File: src/rtl/elem_neg_seq_if.sv
// Clock/reset bundle for the sequenced fixed-point element blocks.
// WIDTH records the element width of the datapath attached to this bundle.
interface fixedp #(
    parameter int WIDTH = 16
);
    typedef logic [WIDTH-1:0] elem_t;

    logic clk;
    logic reset;

    modport master (output clk, output reset);
    modport slave  (input  clk, input  reset);
endinterface

File: src/rtl/elem_neg_seq.sv
// Element-wise negate of a ROWS x COLS matrix, walked row-major LANES elements
// per cycle through a shared bank of negate lanes under a start/busy/done controller.
module elem_neg_seq #(
    parameter int ROWS  = 1,
    parameter int COLS  = 1,
    parameter int LANES = 1,
    parameter int WIDTH = 16
) (
    fixedp.slave                              g,
    input  logic                              start,
    input  logic [ROWS:1][COLS:1][WIDTH-1:0]  a,
    output logic [ROWS:1][COLS:1][WIDTH-1:0]  f,
    output logic                              busy,
    output logic                              done
);
    localparam int TOTAL = ROWS * COLS;
    localparam int BEATS = (TOTAL + LANES - 1) / LANES;
    localparam int BW    = $clog2(BEATS + 1);

    typedef enum logic [1:0] {S_IDLE, S_RUN, S_DONE} state_t;

    // Two's-complement negate at WIDTH bits; the most negative value maps to itself.
    function automatic logic signed [WIDTH-1:0] neg(input logic signed [WIDTH-1:0] x);
        return -x;
    endfunction

    state_t                       state;
    logic [BW-1:0]                beat;
    logic [TOTAL-1:0][WIDTH-1:0]  opnd_p0;
    logic [TOTAL-1:0][WIDTH-1:0]  f_p1;
    logic signed [WIDTH-1:0]      lane_in  [LANES];
    logic signed [WIDTH-1:0]      lane_out [LANES];

    // Stage p0 -> lanes: route element k to lane k%LANES during beat k/LANES.
    always_comb begin
        for (int j = 0; j < LANES; j++) lane_in[j] = '0;
        for (int k = 0; k < TOTAL; k++) begin
            if (beat == BW'(k / LANES)) lane_in[k % LANES] = opnd_p0[k];
        end
        for (int j = 0; j < LANES; j++) lane_out[j] = neg(lane_in[j]);
    end

    // Stage lanes -> p1: write back the beat's elements; controller advances.
    always_ff @(posedge g.clk) begin
        if (g.reset) begin
            state   <= S_IDLE;
            beat    <= '0;
            opnd_p0 <= '0;
            f_p1    <= '0;
            busy    <= 1'b0;
            done    <= 1'b0;
        end else begin
            case (state)
                S_IDLE: begin
                    if (start) begin
                        opnd_p0 <= a;
                        beat    <= '0;
                        busy    <= 1'b1;
                        state   <= S_RUN;
                    end
                end
                S_RUN: begin
                    for (int k = 0; k < TOTAL; k++) begin
                        if (beat == BW'(k / LANES)) f_p1[k] <= lane_out[k % LANES];
                    end
                    if (beat == BW'(BEATS - 1)) begin
                        done  <= 1'b1;
                        state <= S_DONE;
                    end else begin
                        beat <= beat + BW'(1);
                    end
                end
                S_DONE: begin
                    done  <= 1'b0;
                    busy  <= 1'b0;
                    state <= S_IDLE;
                end
                default: begin
                    done  <= 1'b0;
                    busy  <= 1'b0;
                    state <= S_IDLE;
                end
            endcase
        end
    end

    assign f = f_p1;

endmodule

File: src/flat_wrapper.sv
// flat-port wrapper written by rule: the top's interface ports become plain ports
module elem_neg_seq_flat 
#(
    parameter int ROWS  = 1,
    parameter int COLS  = 1,
    parameter int LANES = 1,
    parameter int WIDTH = 16
)
  (start, a, f, busy, done, g_clk, g_reset);
  fixedp #(.WIDTH(WIDTH)) g_i ();
  input  logic start;
  input  logic [ROWS:1][COLS:1][WIDTH-1:0] a;
  output logic [ROWS:1][COLS:1][WIDTH-1:0] f;
  output logic busy;
  output logic done;
  input wire logic [$bits(g_i.clk)-1:0] g_clk;
  input wire logic [$bits(g_i.reset)-1:0] g_reset;
  assign g_i.clk = g_clk;
  assign g_i.reset = g_reset;
  elem_neg_seq #(.ROWS(ROWS), .COLS(COLS), .LANES(LANES), .WIDTH(WIDTH)) u_core (.g(g_i), .start(start), .a(a), .f(f), .busy(busy), .done(done));
endmodule
File: config.mk
export PLATFORM = ihp-sg13g2
export DESIGN_NAME = elem_neg_seq_flat
export DESIGN_NICKNAME = d
export VERILOG_FILES = /design/src/rtl/elem_neg_seq_if.sv /design/src/rtl/elem_neg_seq.sv /design/src/flat_wrapper.sv
export SDC_FILE = /design/constraint.sdc
export NUM_CORES = 1
export LEC_CHECK = 0
export BUFFER_PORTS_ARGS = -buffer_cell sg13g2_buf_2
export CORE_MARGIN = 22
export CORE_UTILIZATION = 45
export CTS_BUF_LIST = sg13g2_buf_8
export CTS_CLUSTER_DIAMETER = 50
export CTS_CLUSTER_SIZE = 6
export DETAILED_ROUTE_END_ITERATION = 10
export PLACE_DENSITY = 0.68
export SKIP_CTS_REPAIR_TIMING = 1
export SYNTH_ARGS = -nofsm -noshare
export SYNTH_HDL_FRONTEND = slang
export SYNTH_SLANG_ARGS = --single-unit
File: constraint.sdc
create_clock -name g_clk -period 1.2 [get_ports g_clk]
set_input_delay 0.24 -clock g_clk [delete_from_list [all_inputs] [get_ports g_clk]]
set_output_delay 0.24 -clock g_clk [all_outputs]
set_load 0.05 [all_outputs]
==> qor.yml, run 1 <==
run_status: "complete, no violations"
ant_nets: 0
drt-wirelength-per-cell_um: 20.0
grt_max_degree: 9
fanout_violations: 0
finalCritPeriodShare_pct: 88.2
cts_buffer_depth: 2
tap_cells: 0
dp_hpwl_um: 4720
final_cell_mix: "nand2_1, buf_2, dfrbpq_1, tiehi, buf_1"
ios: 37
place_congestion: 0.490
fin_crit_ps: 1060
critPathMaxStageDelay_ps: 230
power_density_nw_per_um2: 719
start_util_pct: 46.0
die_x_um: 129
hp-class: "primary input to register"
rows: 22
cts-htree-levels: 3
critical_path.cell_chain: "nor4_2 > buf_1 > nand2_2 > or4_1 > nand3_1"
wl_um: 5920
routed_via_density: 5.12
max_freq_ghz: 0.945
place_area_sq_um: 3940
power.leakage_nw: 195
fin_area_sq_um: 4180
clk_latency_ps: 170
peakVddDrop_mv: 7.38
final_common_cell: "nand2_1"
fin_nets: 313
vias: 1516
grt_pass1_wl_um: 9660
grt_pass1_vias: 1632
route.detailed.drc: 0
syn_avg_cell_area_sq_um: 16.5
rsz0062_at_grt: "false"
n_antenna_cell: 0
maxSlewViolCount: 0
synth_seq_cells: 36
antenna_found_initial: 0
slowest_stage: "or4_1"
synth_cells: 196
cts.root.buffer_cell: "buf_8"
maxCapViolations: 0
critical_path.max_fanout: 7
die-height_um: 129
critPathLaunchType: "register"
clk_pin_slew_ps: 30
synth_seq_area_share_pct: 54.5
critPathKind: "register to register"
drive_above_1_share_pct: 18.9
required_ps: 1250
cts_buffers: 9
netlist_area_sq_um: 3230
core-area_sq_um: 7030
clock_skew_ps: 2.24
setup_viol: 0
relSlewSlack_pct: 91.9
drt_first_pass_iters: 4
clock_sink_count: 36
grt_overflow_total: 0
numPortBuffers: 36
tns_ps: 0
yosysWarnings: 1
yosys_most_used_dff: "dfrbpq_1"
worst_pin_slew_ps: 204
crit_arrival_ps: 1110
synth_cell_types: 27
track_usage_pct: 5.45
dieArea_sq_um: 16600
first_iter_violations: 39
critPathCaptureType: "register"
cts_tree: "built"
area.growth.synth_to_final_pct: 29.2
final-hold-violation-count: 0
[critical path, delay by kind of cell, from the launching register on]
kind	cells	cell delay [ps]
buffers and inverters	1	150
flip-flops	1	200
AND/OR/NAND/NOR	4	590
[state kept, by name, summed over array words and instances (netlist names)]
name and flops:
u_core.opnd_p0 16, u_core.f 16, u_core.busy 1, u_core.done 1, u_core.state 2
[per-stage QoR]
stage | hold slack [ps] | power (mW) | setup WS, ps | cells | util, %
4_1_cts | 225 | 3.03 | 145 | 296 | 59.5
5_1_grt | 227 | 3.13 | 87.8 | 296 | 59.5
2_1_floorplan | 289 | 2.01 | 140 | 231 | -
3_3_place_gp | 281 | 2.12 | 157 | 283 | 56.1
6_report | 237 | 3.00 | 142 | 296 | 59.5
3_5_place_dp | 287 | 2.13 | 124 | 283 | 56.1
[synthesized netlist by cell type (all sizes together) (4+ instances only)]
cell | instances | area share [%]
nand2 | 45 | 10
o21ai | 11 | 3.1
nor2 | 5 | 1.1
buf | 10 | 2.2
a21oi | 20 | 5.6
nand3 | 13 | 3.6
nand2b | 6 | 1.7
dfrbpq | 36 | 55
nand3b | 7 | 2.7
or4 | 6 | 2.7
nor3 | 13 | 3.9
inv | 4 | 0.67
[cell type report]
class,instances,area [sq um]
clock inverters,4,21.8
inverters,4,21.8
repair buffers,62,530
tie cells,36,261
flip-flops and latches,36,1760
multi-input cells,145,1370
fillers,405,2850
clock buffers,9,212
[power breakdown]
group	switching, mW	internal (mW)
Clock	0.331	0.559
Sequential	0.0380	1.72
Combinational	0.219	0.132
[metal layers]
layer   up-vias  track usage [%]  wire length, um
Metal1      866                -                -
Metal4        0                0              110
Metal5        -                0                0
Metal3       21             8.46             2650
Metal2      629             14.0             3160
[worst paths after layout]
path / startpoint / end / slack, ps / cells after the start
max: u_core.opnd_p0[2] / u_core.f[14] / 140 / 5
max reg2reg: u_core.opnd_p0[2] / u_core.f[14] / 140 / 5
min: a[14] / u_core.opnd_p0[14] / 240 / 3
min reg2reg: u_core.f[12] / u_core.f[12] / 290 / 2
[cells by family (layout without fill, tap and decap cells)]
group                  Yosys count  count (layout)  share of synthesized area [%]
AND/OR/NAND/NOR                108             108                           30.9
XOR/XNOR                         4               4                           1.80
flip-flops                      36              36                           54.5
multiplexers                     1               1                          0.561
other                            1              36                          0.224
buffers and inverters           14              79                           2.92
AO/OA/AOI/OAI                   32              32                           9.09
(Power assumes the default switching activity.)
==> run 2: changes to the inputs <==
Settings changed: GPL_ROUTABILITY_DRIVEN from default to 0, RECOVER_POWER from default to 50.
==> qor.yml, run 2 (synthesis results as in run 1) <==
critPathBufInv: 1  # unchanged
cts.root.buffer_cell: "buf_8"  # unchanged
wl_metal3_um: 2640  # was 2650 um
required_ps: 1250  # about the same
fin_cells: 296  # unchanged
ios: 37  # unchanged
finalCritPeriodShare_pct: 88.2  # about the same
cts_tree: "built"  # unchanged
final-hold-violation-count: 0  # unchanged
critPathKind: "register to register"  # unchanged
setup_viol: 0  # unchanged
fin_nets: 313  # unchanged
routed_via_density: 5.14  # was 5.12
worst_pin_slew_ps: 228  # was 204 ps
hp-class: "primary input to register"  # unchanged
relSlewSlack_pct: 90.9  # was 91.9%
dp_hpwl_um: 4720  # unchanged
track_usage_pct: 5.45  # unchanged
die_x_um: 129  # unchanged
antenna_found_initial: 0  # unchanged
drive_above_1_share_pct: 11.8  # was 18.9%
critPathCaptureType: "register"  # unchanged
max_freq_ghz: 0.945  # about the same
critPathLaunchType: "register"  # unchanged
ant_nets: 0  # unchanged
dieArea_sq_um: 16600  # unchanged
critPathMaxStageDelay_ps: 230  # about the same
clock_sink_count: 36  # unchanged
rows: 22  # unchanged
drt-wirelength-per-cell_um: 19.9  # was 20.0 um
wl_metal4_um: 115  # was 110 um
grt_pass1_vias: 1632  # unchanged
run_status: "complete, no violations"  # unchanged
cts_buffer_depth: 2  # unchanged
route.detailed.drc: 0  # unchanged
maxCapViolations: 0  # unchanged
maxSlewViolCount: 0  # unchanged
die-height_um: 129  # unchanged
dp.cells: 283  # unchanged
critical-path-top-delay-family: "simple AND/OR/NAND/NOR gates"  # unchanged
core-area_sq_um: 7030  # unchanged
tns_ps: 0  # unchanged
drt_first_pass_iters: 4  # unchanged
critical_path.cell_chain: "nor4_2 > buf_1 > nand2_2 > or4_1 > nand3_1"  # unchanged
fanout_violations: 0  # unchanged
n_fill_cell: 411  # was 405
slowest_stage: "or4_1"  # unchanged
area.growth.synth_to_final_pct: 28.1  # was 29.2%
clk_pin_slew_ps: 30  # about the same
critical_path.max_fanout: 7  # unchanged
tap_cells: 0  # unchanged
crit_arrival_ps: 1110  # about the same
numPortBuffers: 36  # unchanged
grt_overflow_total: 0  # unchanged
grt_max_degree: 9  # unchanged
peakVddDrop_mv: 5.60  # was 7.38 mV
power.leakage_nw: 196  # was 195 nW
vias: 1522  # was 1516
first_iter_violations: 46  # was 39
final_cell_mix: "nand2_1, buf_1, dfrbpq_1, tiehi, a21oi_1"  # was nand2_1, buf_2, dfrbpq_1, tiehi, buf_1
start_util_pct: 46.0  # unchanged
cts_buffers: 9  # unchanged
rsz0062_at_grt: "false"  # unchanged
clk_latency_ps: 170  # about the same
fin_crit_ps: 1060  # about the same
clock_skew_ps: 2.22  # was 2.24 ps
cts-htree-levels: 3  # unchanged
total_power_mw: 2.99  # was 3.00 mW
wl_um: 5890  # was 5920 um
grt_pass1_wl_um: 9660  # unchanged
power_density_nw_per_um2: 722  # was 719 nW/um^2
final_common_cell: "nand2_1"  # unchanged
n_antenna_cell: 0  # unchanged
wl_metal2_um: 3130  # was 3160 um
run 2: power by group:
| group | switching, mW | internal, mW |
|---|---|---|
| Combinational | 0.218 | 0.122 |
| Clock | 0.329 | 0.559 |
| Sequential | 0.0372 | 1.72 |
run 2: cell type report:
cell class	count	area, sq um	share of cell area [%]
tie	36	261	6.31
timing repair buffer	62	492	11.9
inverter	4	21.8	0.526
clock inverter	4	21.8	0.526
clock buffer	9	212	5.13
multi-input combinational	145	1370	33.0
sequential	36	1760	42.6
run 2: layer usage:
metal   global-route usage (%)  part of all wire [%]
Metal3                    8.46                    45
Metal5                       0                     0
Metal4                       0                   2.0
Metal2                    14.0                    53
run 2: worst reg2reg max path, stage delays in order (launching register included):
cell      delay (ps)
dfrbpq_1         200
nor4_2           210
buf_1            150
nand2_2          110
or4_1            230
nand3_1           40
run 2: worst paths after layout:
path                                         from            endpoint  slack [ps]  depth (start not counted)
worst max-delay path            u_core.opnd_p0[2]        u_core.f[14]         140                          5
worst min-delay path                        a[14]  u_core.opnd_p0[14]         240                          3
worst max register to register  u_core.opnd_p0[2]        u_core.f[14]         140                          5
worst min register to register        u_core.f[9]         u_core.f[9]         290                          2
run 2: metrics by stage:
step,utilization (%),hold slack [ps],instance area (sq um),worst slack (ps)
2_1_floorplan,-,289,3490,140
3_3_place_gp,56.1,281,3940,157
3_5_place_dp,56.1,287,3940,124
4_1_cts,59.5,225,4180,145
5_1_grt,58.9,227,4140,87.8
6_report,58.9,238,4140,142
==> run 3: changes to the inputs <==
Settings changed: PLACE_DENSITY 0.68 to 0.71, RECOVER_POWER 50 to 25.
Clock period 1.2 ns to 0.86 ns, I/O delays scaled along.
==> qor.yml, run 3 (synthesis results as in run 1) <==
run_status: "finished with violations"  # was complete, no violations
cts_buffers: 9  # unchanged
routed_via_density: 4.83  # was 5.14
relSlewSlack_pct: 91.1  # was 90.9%
rows: 22  # unchanged
crit_arrival_ps: 1060  # was 1110 ps
r2r_cells: 6  # was 5
violations: "negative setup slack"
antenna_found_initial: 0  # unchanged
tap_cells: 0  # unchanged
fin_nets: 339  # was 313
numPortBuffers: 36  # unchanged
critPathKind: "register to register"  # unchanged
required_ps: 910  # was 1250 ps
maxSlewViolCount: 0  # unchanged
cts.root.buffer_cell: "buf_8"  # unchanged
timing.rr.start: "u_core.opnd_p0[1]"  # was u_core.opnd_p0[2]
critical-path-top-delay-family: "simple AND/OR/NAND/NOR gates"  # unchanged
r2r_setup_slack_ps: -150  # was 140 ps
regArea_sq_um: 1770  # was 1760 sq um
rsz0062_at_grt: "true"  # was false
worst_slack_ps: -154  # was 142 ps
hold-path-endpoint: "u_core.opnd_p0[14]"  # unchanged
fin_crit_ps: 1010  # was 1060 ps
hp-class: "primary input to register"  # unchanged
power.leakage_nw: 178  # was 196 nW
n_fill_cell: 370  # was 411
drt-wirelength-per-cell_um: 19.0  # was 19.9 um
grt_pass1_vias: 1740  # was 1632
track_usage_pct: 5.44  # was 5.45%
multiInputGateArea_sq_um: 1440  # was 1370 sq um
setup_viol: 13  # was 0
dp.cells: 302  # was 283
tns_ps: -1060  # was 0 ps
worst_pin_slew_ps: 223  # was 228 ps
drive_above_1_share_pct: 26.5  # was 11.8%
maxCapViolations: 0  # unchanged
slowest_stage: "or4_2"  # was or4_1
grt_overflow_total: 0  # unchanged
peakVddDrop_mv: 10.3  # was 5.60 mV
vias: 1570  # was 1522
critical_path.max_fanout: 5  # was 7
ant_nets: 0  # unchanged
fanout_violations: 0  # unchanged
critPathLaunchType: "register"  # unchanged
grt_pass1_wl_um: 9770  # was 9660 um
die_x_um: 129  # unchanged
grt_max_degree: 9  # unchanged
ios: 37  # unchanged
final_cell_mix: "buf_2, buf_1, nand2_1, tiehi, dfrbpq_1"  # was nand2_1, buf_1, dfrbpq_1, tiehi, a21oi_1
critPathBufInv: 2  # was 1
r2r_end: "u_core.f[6]"  # was u_core.f[14]
power_density_nw_per_um2: 941  # was 722 nW/um^2
clock_skew_ps: 3.63  # was 2.22 ps
max_freq_ghz: 0.986  # was 0.945 GHz
start_util_pct: 46.0  # unchanged
utilization_pct: 65.4  # was 58.9%
area.growth.synth_to_final_pct: 42.2  # was 28.1%
cts_buffer_depth: 2  # unchanged
final-hold-violation-count: 0  # unchanged
critPathMaxStageDelay_ps: 260  # was 230 ps
first_iter_violations: 47  # was 46
dieArea_sq_um: 16600  # unchanged
wl_um: 6180  # was 5890 um
fin_cells: 325  # was 296
min_path_cells: 3  # unchanged
dp_hpwl_um: 4880  # was 4720 um
clk_latency_ps: 170  # about the same
finalCritPeriodShare_pct: 118  # was 88.2%
hold_start: "a[14]"  # unchanged
whs_ps: 171  # was 238 ps
route.detailed.drc: 0  # unchanged
n_antenna_cell: 0  # unchanged
cts-htree-levels: 3  # unchanged
critPathCaptureType: "register"  # unchanged
final_common_cell: "buf_2"  # was nand2_1
clock_sink_count: 36  # unchanged
critical_path.cell_chain: "buf_1 > buf_8 > or4_2 > nor3_2 > or4_1 > nand3_1"  # was nor4_2 > buf_1 > nand2_2 > or4_1 > nand3_1
clk_pin_slew_ps: 30  # about the same
total_power_mw: 4.33  # was 2.99 mW
cts_tree: "built"  # unchanged
die-height_um: 129  # unchanged
core-area_sq_um: 7030  # unchanged
drt_first_pass_iters: 4  # unchanged
-- run 3: changes by cell type in the layout (fill, tap and decap cells not counted), moves of 3 or more --
cell      change
buf_2        +22
buf_8         +8
nand2_1       -8
nand2_2       +8
buf_1         -5
a21oi_1       -4
a21oi_2       +4
dfrbpq_1      -4
dfrbpq_2      +4
inv_1         +3
-- run 3: final cells by class --
cell class	instances	area share, %
Multi-Input combinational cell	145	31.2
Timing Repair Buffer	88	18.7
Sequential cell	36	38.5
Clock inverter	7	0.829
Inverter	4	0.474
Clock buffer	9	4.62
Tie cell	36	5.68
-- run 3: how the worst max path moves through the flow --
| stage | endpoint | from | slack (ps) | cells past startpoint |
|---|---|---|---|---|
| finish | u_core.f[6] | u_core.opnd_p0[1] | -150 | 6 |
| global route | u_core.f[6] | u_core.opnd_p0[1] | -210 | 6 |
| CTS | u_core.f[12] | u_core.opnd_p0[3] | -140 | 6 |
| detailed placement | u_core.f[12] | u_core.opnd_p0[3] | -130 | 6 |
| global placement | u_core.f[12] | u_core.opnd_p0[3] | -100 | 6 |
| floorplan | u_core.f[13] | u_core.opnd_p0[1] | -130 | 4 |
-- run 3: through the flow --
stage	setup WS [ps]	instance area, sq um
after floorplan	-127	3520
after global placement	-95.0	4200
after detailed placement	-127	4200
after CTS	-138	4450
after global routing	-212	4600
final	-154	4600
-- run 3: worst min-delay path: stages --
cell and delay [ps]:
buf_2 60, nand2_2 30, a21oi_2 40
-- run 3: power by group --
group / internal [mW] / total, mW / switching, mW
clock network: 0.791 / 1.26 / 0.464
registers: 2.41 / 2.45 / 0.0395
logic: 0.272 / 0.624 / 0.352
-- run 3: per-layer routing --
metal	wire length (um)	GRT usage [%]	part of all wire [%]
Metal2	3430	13.6	56
Metal3	2680	8.73	43
Metal4	67	0	1.1
Metal5	0	0	0
